## config.mk

```make
export PLATFORM = ihp-sg13g2
export DESIGN_NAME = pstprc_iq_framer_flat
export DESIGN_NICKNAME = d
export VERILOG_FILES = /design/src/rtl/pstprc_iq_framer_if.sv /design/src/rtl/pstprc_iq_framer.sv /design/src/flat_wrapper.sv
export SDC_FILE = /design/constraint.sdc
export NUM_CORES = 1
export LEC_CHECK = 0
export BUFFER_PORTS_ARGS = -buffer_cell sg13g2_buf_2
export CAP_MARGIN = 20
export CORE_AREA = 22 22 429 432
export DETAILED_ROUTE_END_ITERATION = 6
export DIE_AREA = 0 0 451 454
export GPL_TIMING_DRIVEN = 0
export PLACE_DENSITY_LB_ADDON = 0.05
export SLEW_MARGIN = 25
export SYNTH_ARGS = -nofsm -noshare
export SYNTH_HDL_FRONTEND = slang
export SYNTH_SLANG_ARGS = --single-unit
```

## constraint.sdc

```tcl
create_clock -name clk -period 4.02 [get_ports clk]
set_input_delay 0.804 -clock clk [delete_from_list [all_inputs] [get_ports clk]]
set_output_delay 0.804 -clock clk [all_outputs]
set_load 0.005 [all_outputs]
```

## src/rtl/pstprc_iq_framer_if.sv

```systemverilog
// Frame output stream of the IQ framer: 32-bit words with valid/ready/last.
// The master side (framer) drives data/valid/last; the slave side returns ready.
interface pstprc_iq_framer_if;
    logic [31:0] frm_data_o;
    logic        frm_valid_o;
    logic        frm_last_o;
    logic        frm_ready_i;

    modport master (
        output frm_data_o,
        output frm_valid_o,
        output frm_last_o,
        input  frm_ready_i
    );

    modport slave (
        input  frm_data_o,
        input  frm_valid_o,
        input  frm_last_o,
        output frm_ready_i
    );
endinterface

```

## src/rtl/pstprc_iq_framer.sv

```systemverilog
// pstprc_iq_framer
// Buffers the 64-bit IQ results written by the demodulation segment and, on
// Pstprc_finish, streams them out as one frame: header, then I/Q word pairs,
// then an optional XOR checksum word.
// Optional feature: define IQ_CHKSUM_EN to append the checksum word (CHK state).
module pstprc_iq_framer #(
    parameter int          FIFO_DEPTH = 16,
    parameter logic [15:0] FRAME_HDR  = 16'hEB90
) (
    input  logic                      clk,
    input  logic                      rst,
    input  logic                      pstprc_num_en,
    input  logic [3:0]                Pstprc_num,
    input  logic                      pstprc_fifo_wren,
    input  logic [63:0]               pstprc_IQ_seq_o,
    input  logic                      Pstprc_finish,
    input  logic                      err_clr,
    pstprc_iq_framer_if.master        frm,
    output logic                      frm_busy_o,
    output logic [1:0]                err_o
);

    localparam int AW = $clog2(FIFO_DEPTH);
    localparam logic [AW:0] PTR_ONE = 1;

    typedef struct packed {
        logic [31:0] i;
        logic [31:0] q;
    } iq_t;

    typedef enum logic [2:0] {
        COLLECT = 3'd0,
        HDR     = 3'd1,
        DAT_I   = 3'd2,
        DAT_Q   = 3'd3
`ifdef IQ_CHKSUM_EN
        , CHK   = 3'd4
`endif
    } state_t;

    state_t      state, state_nxt;
    iq_t         mem [FIFO_DEPTH];
    iq_t         head;
    logic [AW:0] wr_ptr, rd_ptr;
    logic [4:0]  rcv_cnt, rcv_cnt_nxt;
    logic [7:0]  seq;
    logic [3:0]  exp_num;
    logic        mism_q;
    logic        full, last_entry, in_collect;
    logic        push, pop, accept, frame_end;
    logic [1:0]  err_set;
    logic [31:0] data_w;
    logic        valid_w, last_w;
`ifdef IQ_CHKSUM_EN
    logic [31:0] chk_acc;
`endif

    assign in_collect  = (state == COLLECT);
    assign full        = (wr_ptr[AW] != rd_ptr[AW]) && (wr_ptr[AW-1:0] == rd_ptr[AW-1:0]);
    assign last_entry  = ((rd_ptr + PTR_ONE) == wr_ptr);
    assign head        = mem[rd_ptr[AW-1:0]];
    assign push        = pstprc_fifo_wren && in_collect && !full;
    assign accept      = valid_w && frm.frm_ready_i;
    assign pop         = accept && (state == DAT_Q);
    assign frame_end   = accept && last_w;
    assign rcv_cnt_nxt = rcv_cnt + {4'd0, push};

    // Words arriving outside COLLECT or into a full FIFO are lost; a finish
    // pulse arriving mid-frame is lost.
    assign err_set[0]  = pstprc_fifo_wren && (!in_collect || full);
    assign err_set[1]  = Pstprc_finish && !in_collect;

    assign frm.frm_data_o  = data_w;
    assign frm.frm_valid_o = valid_w;
    assign frm.frm_last_o  = last_w;
    assign frm_busy_o      = !in_collect;

    // State register
    always_ff @(posedge clk or posedge rst) begin
        if (rst) state <= COLLECT;
        else     state <= state_nxt;
    end

    // Next state and frame word mux; outputs depend only on registered state,
    // so they stay stable while the downstream stalls.
    always_comb begin
        state_nxt = state;
        valid_w   = 1'b0;
        last_w    = 1'b0;
        data_w    = '0;
        case (state)
            COLLECT: begin
                if (Pstprc_finish) state_nxt = HDR;
            end
            HDR: begin
                valid_w = 1'b1;
                data_w  = {FRAME_HDR, seq, mism_q, 2'b00, rcv_cnt};
`ifdef IQ_CHKSUM_EN
                if (accept) state_nxt = (rcv_cnt == 5'd0) ? CHK : DAT_I;
`else
                last_w  = (rcv_cnt == 5'd0);
                if (accept) state_nxt = (rcv_cnt == 5'd0) ? COLLECT : DAT_I;
`endif
            end
            DAT_I: begin
                valid_w = 1'b1;
                data_w  = head.i;
                if (accept) state_nxt = DAT_Q;
            end
            DAT_Q: begin
                valid_w = 1'b1;
                data_w  = head.q;
`ifdef IQ_CHKSUM_EN
                if (accept) state_nxt = last_entry ? CHK : DAT_I;
`else
                last_w  = last_entry;
                if (accept) state_nxt = last_entry ? COLLECT : DAT_I;
`endif
            end
`ifdef IQ_CHKSUM_EN
            CHK: begin
                valid_w = 1'b1;
                last_w  = 1'b1;
                data_w  = chk_acc;
                if (accept) state_nxt = COLLECT;
            end
`endif
            default: state_nxt = COLLECT;
        endcase
    end

    // FIFO storage; contents need no reset since pointers qualify them
    always_ff @(posedge clk) begin
        if (push) mem[wr_ptr[AW-1:0]] <= iq_t'(pstprc_IQ_seq_o);
    end

    // FIFO pointers
    always_ff @(posedge clk or posedge rst) begin
        if (rst) begin
            wr_ptr <= '0;
            rd_ptr <= '0;
        end else begin
            if (push) wr_ptr <= wr_ptr + PTR_ONE;
            if (pop)  rd_ptr <= rd_ptr + PTR_ONE;
        end
    end

    // Expected result count
    always_ff @(posedge clk or posedge rst) begin
        if (rst)                exp_num <= '0;
        else if (pstprc_num_en) exp_num <= Pstprc_num;
    end

    // Received count and frame sequence number; mismatch flag is frozen at
    // finish so a later exp_num update cannot disturb a stalled header.
    always_ff @(posedge clk or posedge rst) begin
        if (rst) begin
            rcv_cnt <= '0;
            seq     <= '0;
            mism_q  <= 1'b0;
        end else begin
            if (frame_end) begin
                rcv_cnt <= '0;
                seq     <= seq + 8'd1;
            end else begin
                rcv_cnt <= rcv_cnt_nxt;
            end
            if (in_collect && Pstprc_finish) mism_q <= (rcv_cnt_nxt != {1'b0, exp_num});
        end
    end

    // Sticky error flags; a new event in the clear cycle survives the clear
    always_ff @(posedge clk or posedge rst) begin
        if (rst) err_o <= '0;
        else     err_o <= (err_o & ~{2{err_clr}}) | err_set;
    end

`ifdef IQ_CHKSUM_EN
    // Running XOR of every accepted word of the current frame
    always_ff @(posedge clk or posedge rst) begin
        if (rst)            chk_acc <= '0;
        else if (frame_end) chk_acc <= '0;
        else if (accept)    chk_acc <= chk_acc ^ data_w;
    end
`endif

endmodule

```

## src/flat_wrapper.sv

```systemverilog
// flat-port wrapper written by rule: the top's interface ports become plain ports
module pstprc_iq_framer_flat 
#(
    parameter int          FIFO_DEPTH = 16,
    parameter logic [15:0] FRAME_HDR  = 16'hEB90
)
  (clk, rst, pstprc_num_en, Pstprc_num, pstprc_fifo_wren, pstprc_IQ_seq_o, Pstprc_finish, err_clr, frm_busy_o, err_o, frm_frm_data_o, frm_frm_valid_o, frm_frm_last_o, frm_frm_ready_i);
  pstprc_iq_framer_if frm_i ();
  input  logic clk;
  input  logic rst;
  input  logic pstprc_num_en;
  input  logic [3:0] Pstprc_num;
  input  logic pstprc_fifo_wren;
  input  logic [63:0] pstprc_IQ_seq_o;
  input  logic Pstprc_finish;
  input  logic err_clr;
  output logic frm_busy_o;
  output logic [1:0] err_o;
  output wire logic [$bits(frm_i.frm_data_o)-1:0] frm_frm_data_o;
  output wire logic [$bits(frm_i.frm_valid_o)-1:0] frm_frm_valid_o;
  output wire logic [$bits(frm_i.frm_last_o)-1:0] frm_frm_last_o;
  input wire logic [$bits(frm_i.frm_ready_i)-1:0] frm_frm_ready_i;
  assign frm_frm_data_o = frm_i.frm_data_o;
  assign frm_frm_valid_o = frm_i.frm_valid_o;
  assign frm_frm_last_o = frm_i.frm_last_o;
  assign frm_i.frm_ready_i = frm_frm_ready_i;
  pstprc_iq_framer #(.FIFO_DEPTH(FIFO_DEPTH), .FRAME_HDR(FRAME_HDR)) u_core (.clk(clk), .rst(rst), .pstprc_num_en(pstprc_num_en), .Pstprc_num(Pstprc_num), .pstprc_fifo_wren(pstprc_fifo_wren), .pstprc_IQ_seq_o(pstprc_IQ_seq_o), .Pstprc_finish(Pstprc_finish), .err_clr(err_clr), .frm(frm_i), .frm_busy_o(frm_busy_o), .err_o(err_o));
endmodule
```

==> results summary, run 1 <==
The run finished, with violations left. The checks that failed: fanout limit. Once the floorplan was initialized, standard cells occupied a little over half of the core.

The last weighted congestion value of the routability-driven placer came out at 0.4665. Synthesis handed over a netlist of 3119 instances. The overall die area came out at between 0.2 and 0.25 sq mm. The number of placement rows is 108.

The type of origin of the critical path is a register. The final core area utilization is 65.69%. The largest net degree at the start of global routing is 17. The number of max-fanout violations in the final report is 1. The power density over the cells is about 300 mW/mm^2.

The number of buffers added by the clock tree synthesis step is roughly 180. Once detail routing completed, the nets flagged for antenna violations numbered 0. The y dimension of the die is 454 um. In this design, the stage delay of the slowest critical-path cell is between 300 and 400 ps. The tap cell count is 0. The peak supply drop is 0.006364 V. Among all stages on the critical path, the largest delay is contributed by mux4_1. The mapped netlist covers approximately 0.091 sq mm. The count of unresolved DRC violations after routing is 0.

Subtracting the final worst setup slack from the clock period gives roughly 3800 ps. The number of sinks driven by the clock tree came out at roughly 1100. The number of optimization iterations in the first detailed-route pass is 4. After routing, the total negative slack on setup checks comes to 0 ps. In this run, synthesis produced a sequential element count of ~1100. The number of max-cap violations came out at 0. In the layout the commonest cells are mux2_1 (1064), dfrbpq_1 (1056), tiehi (1024), buf_1 (399), mux4_1 (294).

The completed layout was analyzed and its total power is approximately 33 mW. The most frequent cell on the critical path is buf_2. By startpoint and endpoint, the worst setup path is classified as register to output pin. The portion of the clock cycle consumed by the worst path in the final layout is a little over nine tenths.

The number of pins exceeding their max-slew limit in the final report came to 0. The average size of a mapped cell came out at approximately 29 sq um. The clock network latency to the later pin of the worst-skew pair came out at ~420 ps.

The count of unique library cells instantiated by Yosys came out at 38. The library cell used most frequently in the layout, excluding fill and tap cells, is mux2_1. The number of antenna violations at the first check in global routing came out at 6. Data on the critical path arrives at its endpoint at a little under 3000 ps. The width of the die is 451 um. The critical path goes through buf_8, buf_4, buf_2, buf_4, buf_2, buf_2, buf_2, buf_4, mux4_1, nand2_1, a21oi_1, buf_2.

The average wire per standard cell is approximately 45 um. The final wirelength is 207.0 mm. The top fanout value on the critical path is 8. The maximum root-to-sink buffer count is 4. The worst clock skew came out at around 9 ps. The depth of the CTS H-tree came out at 5.

The ratio of routed vias to standard cells is 6.281. The final worst-path setup slack came out at around 240 ps. The worst setup slack before clock tree synthesis is -518.3 ps. The number of placed instances with taps included came out at 4460. The total congestion overflow after global routing came out at 0. The worst endpoint required time is around 3200 ps. TritonCTS built the clock tree. The sort of element at the end of the critical path is an output pin. Derived from the worst setup path, the maximum achievable clock frequency is approximately 0.26 GHz. Clock-pin slew was measured on the worst setup and hold paths at ~20 ps. The area of the core came out at ~0.17 sq mm. The sequential element share of the synthesized area came out at between 50% and 60%. The total vias in the final route came out at 29181. The transition time at the pin with the least slew margin is between 700 and 800 ps. The most used flip-flop cell after synthesis is dfrbpq_1. The proportion of layout cells with a drive suffix above 1 came out at between 10% and 20%. The first global-routing pass estimated about 290 mm of wire. The count of hold-fix buffers inserted at cts came out at 0. Setup repair after global routing left no endpoint under its margin. The post-synthesis to final-layout area growth is 20.38%. The yosys synthesis warning count is 1. The number of global-route vias before repair came out at around 31000.

In this run the tool buffered the top-level ports with 45 buffer cells. The number of hold violations in the final report is 0. The aggregate global-route resource usage came out at 12.88%. The max-slew headroom at the worst pin came out at between 60 and 70%. In the final design database the tool counted 4718 nets.

Setup violations remaining at the end of the flow were counted as 0. The tightest min-delay check is of the register to register type. The cell chosen for the clock root is buf_16.

The number of primary I/O pins is 112. The number of standard cells in the final layout excluding fillers came out at approximately 4600. In this run, the number of DRC markers left after iteration 0 of detailed routing was approximately 1500. Summed over all cells, the static leakage comes to ~4400 nW. The detailed-placement wirelength estimate came out at approximately 160 mm. The number of buffers inserted to repair setup after CTS is 0.
-- power by group --
group	internal, mW	switching, mW	total (mW)
combinational	4.21	3.31	7.52
sequential	15.2	0.227	15.4
clock	6.70	3.30	10.0
total	26.1	6.84	33.0
-- cell type report --
class,count,area (sq um)
Sequential cell,1056,51730
Clock buffer,185,8392
Timing Repair Buffer,318,2595
Tie cell,1024,7432
Antenna cell,1,5.443
Buffer,369,5206
Inverter,28,152.4
Multi-Input combinational cell,1665,33520
Fill cell,7066,56940
-- kinds of logic after synthesis --
logic type | share of synthesized area [%]
other | 0.008013
buffers and inverters | 5.874
flip-flops | 57.12
AO/OA/AOI/OAI | 1.105
multiplexers | 33.68
XOR/XNOR | 0.4808
AND/OR/NAND/NOR | 1.729
-- layer usage --
metal   vias up  GRT usage, %  wire length [um]
Metal5        -             0                57
Metal2    14061         30.06            106700
Metal3      467         21.91             96560
Metal1    14647             -                 -
Metal4        6        0.2585              3703
-- sequential cells by signal, summed over array words and instances, names as in the netlist --
signal          flops
u_core.rd_ptr       5
u_core.rcv_cnt      5
u_core.mism_q       1
u_core.err_o        2
u_core.mem       1024
u_core.exp_num      4
u_core.wr_ptr       5
u_core.state        2
u_core.seq          8
-- cell usage after synthesis, drive strengths merged (11+ instances only) --
library cell  instances  area, sq um
nor2b                25        237.7
mux2               1064        19310
xor2                 11        159.7
dfrbpq             1056        51730
o21ai                35        317.5
a22oi                17        184.4
buf                 369         5167
nand2b               24        223.2
a21oi                47        431.8
xnor2                19        275.8
inv                  28        152.4
nand2                60        475.4
mux4                294        11200
nand3                18        163.3
nor2                 20        152.4
-- stage by stage --
stage / area [sq um] / hold slack (ps)
4_1_cts: 108900 / 289.3
3_5_place_dp: 100400 / 280.1
5_1_grt: 109000 / 302.0
2_1_floorplan: 97990 / 260.1
6_report: 109000 / 290.8
3_3_place_gp: 98400 / 273.4
-- worst paths after layout --
| kind | from | slack, ps | to | depth (start not counted) |
|---|---|---|---|---|
| worst min-delay path | u_core.seq[3] | 290 | u_core.seq[3] | 1 |
| worst max-delay path | u_core.rd_ptr[2] | 240 | frm_frm_data_o[18] | 12 |
| worst min register to register | u_core.seq[3] | 290 | u_core.seq[3] | 1 |
| min in group asynchronous | rst | 640 | u_core.rcv_cnt[4] | 2 |
| worst max register to register | u_core.rd_ptr[1] | 820 | u_core.mem[14][45] | 16 |
| max in group asynchronous | rst | 2870 | u_core.wr_ptr[2] | 4 |
-- worst max-delay path, delay by kind of cell, from the launching register on --
| family | cells | cell delay, ps |
|---|---|---|
| AND/OR/NAND/NOR | 1 | 110 |
| flip-flops | 1 | 200 |
| multiplexers | 1 | 320 |
| buffers and inverters | 9 | 1710 |
| AO/OA/AOI/OAI | 1 | 210 |
-- repair_timing --
| action | CTS | global route |
|---|---|---|
| endpoints found under the setup margin | 32 | 19 |
| pin swaps | 3 | 3 |
| gates resized for setup | 65 | 20 |
No activity file was read; power rests on OpenSTA's default activity.
==> inputs of run 2 (changes only) <==
Clock period 4.02 ns to 3.2 ns, I/O delays scaled along.
==> run 2 against run 1 <==
Effect of this change:
- the run still ends with fanout limit unresolved
- wire length up 0.14%
- worst setup slack worse by 83 ps
- highest routed layer unchanged
- die area stayed put
- critical path depth fell by 2
==> results summary, run 2 (synthesis results as in run 1) <==
The delay of the slowest cell on the worst path is 330 ps (about the same). The number of nets with antenna violations after routing was 0 (unchanged). The proportion of layout cells with a drive suffix above 1 is 11.68% (+1.0 points).

The y dimension of the die was 454 um (unchanged). The number of antenna violations at the first check in global routing came out at 5 (-1). The setup path with the least slack is of type register to output pin. The number of placement rows is 108 (unchanged). The power density over the cells is 382.0 mW/mm^2 (+26%). STA classifies the critical path endpoint as an output pin. The count of unresolved DRC violations after routing is 0 (unchanged). The aggregate global-route resource usage came to 12.89% (+0.014 points). For the finished layout, the period the worst path requires is between 3000 and 4000 ps. The share of total power in sequential cells came to 46.0% (-0.8 points). The peak supply drop is 0.009876 V (+55%). The worst hold path begins at u_core.seq[7]. In this run the critical register-to-register path is launched from u_core.wr_ptr[2].

The worst clock skew came out at 10.11 ps (+1.307 ps). The width of the die came to 451 um (unchanged). The endpoint with the worst hold slack is u_core.seq[7].

The worst hold path depth is 1 (unchanged). The type of origin of the critical path is a register. The max-slew headroom at the worst pin came out at 69.02% (-0.37 points). The flip-flop count of the largest register, all copies and words added is 1024 (unchanged).

The overall die area came out at 0.2048 sq mm (unchanged). The worst endpoint required time is 2560 ps (-660 ps). The number of primary I/O pins is 112 (unchanged). The reg-to-reg setup timing slack is 180 ps (-640 ps).

The last weighted congestion value of the routability-driven placer was 0.4665 (unchanged). The area of the core came out at 0.1660 sq mm (unchanged). The total congestion overflow after global routing came out at 0 (unchanged). The worst reg-to-reg path cell count is 16 (unchanged).

The final net count came out at 4720 (+0.042%). The largest net degree at the start of global routing was 17 (unchanged). The transition time at the pin with the least slew margin was 776.8 ps (+9.278 ps).

The maximum root-to-sink buffer count came out at 4 (unchanged). The flow ran to the end, but the final reports show violations. The number of antenna repair diodes is 0 (-1).

Leaving out fill and tap cells, the most frequent cell in the layout is mux2_1. The depth of the CTS H-tree is 5 (unchanged). The top fanout value on the critical path is 8 (unchanged).

The post-synthesis to final-layout area growth came out at 21.80%. The final reports fail on fanout limit. The first-pass GRT wire length came out at 286.8 mm (about the same). The detailed-placement wirelength estimate came out at 157.7 mm (unchanged). The number of global-route vias before repair is 31204 (+0.026%).

The number of hold violations in the final report is 0 (unchanged). The class of the most critical hold timing path is register to register. The net switching power is 8.710 mW (+27%). The number of pins exceeding their max-slew limit in the final report is 0 (unchanged). The slowest stage of the critical path belongs to the cell buf_2. The root buffer cell chosen for the clock tree is buf_16.

The tap cell count came out at 0 (unchanged). The worst path arrival time came out at 2410 ps (-570 ps). The worst register-to-register path ends at u_core.mem[12][55]. The final worst-path setup slack is 153.0 ps (-82.68 ps).

Leaving out fill and tap cells, the most frequent cells in the layout are mux2_1 (1064), dfrbpq_1 (1056), tiehi (1024), buf_1 (365), mux4_1 (294). The number of max-cap violations came out at 0 (unchanged). Traced cell by cell, the critical path runs through buf_8, buf_8, buf_2, buf_8, buf_1, buf_2, mux4_1, a21oi_2, a21oi_1, buf_2. The leakage power total is 4385 nW (-0.87%). Setup repair after global routing could not meet its margin everywhere.

The number of standard cells in the final layout excluding fillers came out at 4647 (+0.022%). TritonCTS built the clock tree. The worst setup slack before clock tree synthesis is -1174 ps (-656.0 ps). The timing startpoint of the critical path is u_core.rd_ptr[2]. The count of input and output buffers came to 45 (unchanged). The number of max-fanout violations in the final report is 1 (unchanged).

The cell-internal power is 33.42 mW (+28%). Based on the critical path, the design can be clocked at up to approximately 0.33 GHz. The starting density of the core was 54.57% (unchanged). The final-layout fill cell count came out at 6977 (-1.3%). The ratio of routed vias to standard cells is 6.247 (-0.54%). The number of placed instances with taps included came out at 4460 (unchanged). The number of optimization iterations in the first detailed-route pass is 4 (unchanged). The logic gate share of total power was 24.1% (+1.3 points). The count of hold-fix buffers inserted at cts came out at 0 (unchanged).

The clock transition time at the flip-flop clock pins of the worst setup and hold paths is 20 ps (about the same). The number of setup violations in the final report was 0 (unchanged). The average wire per standard cell came out at 44.61 um (+0.12%). The clock network latency to the later pin of the worst-skew pair came to 420 ps (about the same). The final wirelength is 207.3 mm (+0.14%).

The total vias in the final route came out at 29030 (-0.52%). The switching part of the total came out at 20.67% (-0.075 points). The relative contribution of the clock network to total power came out at 29.8% (-0.5 points). The portion of the clock cycle consumed by the worst path in the final layout is between 90% and 100%. The number of sinks driven by the clock tree is 1056 (unchanged). The number of buffers added by the clock tree synthesis step is 181 (unchanged). The iteration-0 DRC count of the detailed router is 1576 (+3.1%).
run 2: changes by cell type in the layout (fill, tap and decap cells not counted), moves of 6 or more:
cell	change
nand2_1	-6
buf_8	+51
buf_1	-34
nand2_2	+6
buf_16	+11
buf_2	-30
run 2: area by class of cell:
type	count	area (sq um)	share of cell area [%]
Clock buffer	185	8392	7.607
Sequential cell	1056	51730	46.90
Inverter	28	152.4	0.1382
Buffer	369	5588	5.066
Timing Repair Buffer	320	3453	3.130
Tie cell	1024	7432	6.737
Multi-Input combinational cell	1665	33560	30.43
run 2: through the flow:
step | hold slack (ps) | setup TNS [ps] | utilization (%) | area [sq um] | total power, mW
floorplan | 260.1 | 0 | - | 97990 | 25.95
global placement | 273.4 | -42.01 | 59.29 | 98400 | 28.39
detailed placement | 280.1 | -29480 | 60.48 | 100400 | 28.93
CTS | 283.4 | -6.499 | 66.24 | 109900 | 41.90
global route | 268.7 | -103.0 | 66.46 | 110300 | 43.05
finish | 291.2 | 0 | 66.46 | 110300 | 42.14
run 2: what timing repair did:
item	4_1_cts	5_1_grt
setup buffers	0	2
pin swaps	7	6
gates resized for setup	234	37
setup endpoints to repair	89	48
hold endpoints to repair	0	0
run 2: worst max path at each step:
| stage | cells after the start | end | slack, ps |
|---|---|---|---|
| 3_3_place_gp | 10 | frm_frm_data_o[2] | -40 |
| 3_5_place_dp | 13 | frm_frm_data_o[2] | -1170 |
| 5_1_grt | 10 | frm_frm_data_o[2] | -70 |
| 4_1_cts | 13 | frm_frm_data_o[2] | -6 |
| 2_1_floorplan | 8 | frm_frm_data_o[20] | 1200 |
| 6_report | 10 | frm_frm_data_o[31] | 150 |
run 2: worst max-delay path, delay by kind of cell, from the launching register on:
family	cells	cell delay, ps
buffers and inverters	7	1220
multiplexers	1	320
AO/OA/AOI/OAI	2	250
flip-flops	1	210
run 2: power groups by stage:
stage	Combinational, mW	Sequential [mW]	Clock, mW
2_1_floorplan	6.52	19.4	0
3_3_place_gp	8.86	19.5	0
3_5_place_dp	9.39	19.5	0
4_1_cts	9.95	19.4	12.6
5_1_grt	10.6	19.4	13.0
6_report	10.2	19.4	12.6
run 2: layer usage:
layer | wire length, um | global-route usage [%] | vias up | share of wire [%]
Metal3 | 96350 | 21.92 | 406 | 46
Metal4 | 4100 | 0.3615 | 10 | 2.0
Metal2 | 106800 | 30.01 | 13939 | 51
Metal1 | - | - | 14675 | -
Metal5 | 125 | 0 | - | 0.060
==> inputs of run 3 (changes only) <==
--- a/config.mk
+++ b/config.mk
@@ -9,5 +9,5 @@
 export CAP_MARGIN = 20
-export CORE_AREA = 22 22 429 432
+export CORE_AREA = 22 22 394 471
 export DETAILED_ROUTE_END_ITERATION = 6
-export DIE_AREA = 0 0 451 454
+export DIE_AREA = 0 0 416 493
 export GPL_TIMING_DRIVEN = 0
==> constraint.sdc (replaced) <==
create_clock -name clk -period 3.2 [get_ports clk]
set_input_delay 0.16 -clock clk [delete_from_list [all_inputs] [get_ports clk]]
set_output_delay 0.16 -clock clk [all_outputs]
set_load 0.005 [all_outputs]
==> run 3 against run 2 <==
Effect of this change:
- global-route usage grew 0.26 points
- die area grew 0.16%
- largest cell class unchanged
- critical path depth grew 3
- highest routed layer unchanged
- cell count grew 1.5%
- wire length grew 1.2%
- the flow still finishes with violations (fanout limit)
- count of clock-buffer cells in the layout is the same
- fmax shrank 0.67%
- critical path type unchanged
- worst setup slack lost 21 ps
- clock power is essentially flat
- clock skew grew 2.3 ps
- worst hold slack lost 210 ps
- total power shrank 1.5%
==> results summary, run 3 (synthesis results as in run 1) <==
After global routing, the most crowded layer is Metal2. In this run the critical register-to-register path is launched from u_core.rd_ptr[1]. The final-layout fill cell count is 7031 (+0.77%).

The number of hold violations in the final report came out at 0 (unchanged). In the layout the commonest cells are mux2_1 (1064), dfrbpq_1 (1056), tiehi (1024), buf_1 (391), mux4_1 (294). The slowest stage of the critical path belongs to the cell mux4_1.

The top fanout value on the critical path is 8 (unchanged). The number of buffers added by the clock tree synthesis step came out at 181 (unchanged). The delay of the slowest cell on the worst path came out at 310 ps (-20 ps).

The net switching power is 8.612 mW (-1.1%). The overall die area came to 0.2051 sq mm (+0.16%). The reg-to-reg setup timing slack came out at 220 ps (+40 ps). The width of the die is 416 um (-7.8%). The worst min-delay path startpoint is pstprc_IQ_seq_o[0]. The number of standard cells in the final layout excluding fillers came to 4716 (+1.5%). The post-route cell area came out at 0.1103 sq mm (about the same). The max-slew headroom at the worst pin is 69.42% (+0.40 points).

The buffer and inverter count on the worst path was 9 (+2). The peak supply drop came out at 0.01199 V (+21%). The number of optimization iterations in the first detailed-route pass came to 5 (+1).

The final critical-path required period is 3068 ps (+20.66 ps). The most frequent cell on the critical path is buf_2. The portion of the clock cycle consumed by the worst path in the final layout was 95.86% (+0.65 points).

The number of placement rows is 118 (+9.3%). The clock network latency to the later pin of the worst-skew pair came out at 420 ps (about the same). The ratio of routed vias to standard cells is 6.221 (-0.41%).

The aggregate global-route resource usage was 13.15% (+0.26 points). The flow ran to the end, but the final reports show violations. The number of pins exceeding their max-slew limit in the final report came out at 0 (unchanged). The most common cell after layout, fill and taps aside is mux2_1. The number of primary I/O pins came to 112 (unchanged). The number of antenna violations at the first check in global routing is 0 (-5). The starting density of the core was 54.65% (+0.086 points).

The count of input and output buffers came out at 45 (unchanged). The path with the worst hold slack has its endpoint at u_core.mem[8][0]. The worst endpoint required time is 3040 ps (+480 ps). Setup repair after global routing left no endpoint under its margin.

The total congestion overflow after global routing is 0 (unchanged). The post-synthesis to final-layout area growth came out at 21.80% (about the same). The iteration-0 DRC count of the detailed router came out at 1651 (+4.8%). The final net count is 4789 (+1.5%). The TritonCTS clock tree is done. The area of the core came out at 0.1657 sq mm (-0.16%).

The transition time at the pin with the least slew margin was 766.8 ps (-10.06 ps). The Metal4 track demand over resource in global routing was 0.3093% (-0.052 points). The number of sinks driven by the clock tree is 1056 (unchanged). The average wire per standard cell is 44.51 um (-0.24%).

The last weighted congestion value of the routability-driven placer came out at 0.4875 (+4.5%). The number of buffers inserted to repair setup after CTS is 0 (unchanged). The number of nets with antenna violations after routing is 0 (unchanged). The leakage power total is 4337 nW (-1.1%). The largest net degree at the start of global routing is 17 (unchanged). The number of antenna repair diodes came out at 0 (unchanged). The worst hold slack across all endpoints is 84.67 ps (-206.5 ps).

The share of total power in sequential cells is 46.7% (+0.7 points). STA classifies the critical path startpoint as a register. The worst clock skew is 12.39 ps (+2.274 ps). The worst hold path depth is 2 (+1). The Metal3 track demand over resource came to 21.69% (-0.23 points). The maximum root-to-sink buffer count is 4 (unchanged). The checks that failed: fanout limit. The worst path arrival time came out at 2910 ps (+500 ps). The number of global-route vias before repair came to 31573 (+1.2%).

The number of max-fanout violations in the final report was 1 (unchanged). Grouping stages by cell kind, the critical path spends the most delay in buffers and inverters. The flip-flop count of the largest register, all copies and words added came out at 1024 (unchanged). The number of placed instances with taps included is 4460 (unchanged). The proportion of layout cells with a drive suffix above 1 came out at 10.92% (-0.76 points).

The depth of the CTS H-tree is 5 (unchanged). The total cell area at the placement stage is 0.1004 sq mm (unchanged). The switching part of the total came out at 20.75% (+0.079 points). The class of the most critical hold timing path is input pin to register. The number of setup violations in the final report came out at 0 (unchanged). The relative contribution of the clock network to total power came out at 30.4% (+0.6 points). The final wirelength is 209.9 mm (+1.2%). The category of the critical setup timing path is register to output pin. The Metal2 demand-to-capacity share in global routing is 31.40% (+1.4 points).

The power density over the cells came out at 376.2 mW/mm^2 (-1.5%). The tap cell count is 0 (unchanged). The total vias in the final route is 29340 (+1.1%). The count of unresolved DRC violations after routing came to 0 (unchanged).

The detailed-placement wirelength estimate is 160.5 mm (+1.8%). The first-pass GRT wire length was 290.4 mm (+1.3%). The worst reg-to-reg path cell count was 15 (-1). The number of max-cap violations is 0 (unchanged). In this run the critical register-to-register path is captured at u_core.mem[3][17].

The fmax is 0.3260 GHz (-0.67%). The clock transition time at the flip-flop clock pins of the worst setup and hold paths is 20 ps (about the same). The cell-internal power was 32.89 mW (-1.6%). The y dimension of the die is 493 um (+8.6%). The tree is rooted in a buf_16. STA classifies the critical path endpoint as an output pin.

The logic gate share of total power came out at 22.9% (-1.2 points). The signal on the critical path passes through buf_8, buf_2, buf_2, buf_4, buf_2, buf_4, buf_2, buf_4, mux4_1, mux4_1, nand2_2, a21oi_1, buf_2.
run 3: changes by cell type in the layout (fill, tap and decap cells not counted):
cell / change
nand2_2: -3
a21oi_2: +2
buf_8: -51
buf_16: -11
a21oi_1: -2
nand2_1: +3
dlygate4sd3_1: +70
buf_1: +26
buf_4: +10
buf_2: +25
run 3: power by group through the flow:
stage / clock network, mW / logic [mW] / registers [mW]
final: 12.6 / 9.51 / 19.4
after global routing: 13.1 / 9.87 / 19.4
after CTS: 12.6 / 9.42 / 19.4
after detailed placement: 0 / 9.32 / 19.5
after global placement: 0 / 8.69 / 19.5
after floorplan: 0 / 6.52 / 19.4
run 3: layout make-up:
| type | count | area [sq um] | share of cell area [%] |
|---|---|---|---|
| sequential | 1056 | 51730 | 46.89 |
| tie | 1024 | 7432 | 6.737 |
| multi-input combinational | 1665 | 33560 | 30.43 |
| buffer | 369 | 5213 | 4.725 |
| clock buffer | 185 | 8392 | 7.607 |
| timing repair buffer | 389 | 3830 | 3.472 |
| inverter | 28 | 152.4 | 0.1382 |
run 3: metal layers:
layer / up-vias / wire length [um]
Metal1: 14785 / -
Metal2: 14007 / 108800
Metal3: 536 / 95320
Metal4: 12 / 5319
Metal5: - / 486
run 3: worst max path at each step:
stage	slack (ps)	start	endpoint	cells after the start
4_1_cts	3	u_core.rd_ptr[0]	frm_frm_data_o[25]	12
2_1_floorplan	1640	u_core.wr_ptr[2]	u_core.mem[14][13]	13
6_report	130	u_core.rd_ptr[1]	frm_frm_data_o[28]	13
3_3_place_gp	600	u_core.rd_ptr[1]	frm_frm_data_o[27]	9
5_1_grt	8	u_core.rd_ptr[1]	frm_frm_data_o[22]	13
3_5_place_dp	-800	u_core.rd_ptr[2]	frm_frm_data_o[19]	12
run 3: through the flow:
| step | worst slack [ps] | utilization (%) | TNS (ps) | total power, mW |
|---|---|---|---|---|
| 2_1_floorplan | 1641 | - | 0 | 25.95 |
| 3_3_place_gp | 604.0 | 59.38 | 0 | 28.21 |
| 3_5_place_dp | -802.0 | 60.58 | -10390 | 28.86 |
| 4_1_cts | 2.777 | 66.47 | 0 | 41.39 |
| 5_1_grt | 7.840 | 66.57 | 0 | 42.37 |
| 6_report | 132.4 | 66.57 | 0 | 41.51 |
run 3: worst register-to-register path, delay by kind of cell, from the launching register on:
kind	cells	stage delay, ps
buf+inv	10	1910
mux	1	260
xor+xnor	1	210
simple gates	2	190
flops	1	180
compound gates	1	110
run 3: timing repair:
action,4_1_cts,5_1_grt
endpoints found under the hold margin,380,0
pin swaps,0,2
hold buffers,70,0
resized for setup,82,36
setup endpoints to repair,32,30
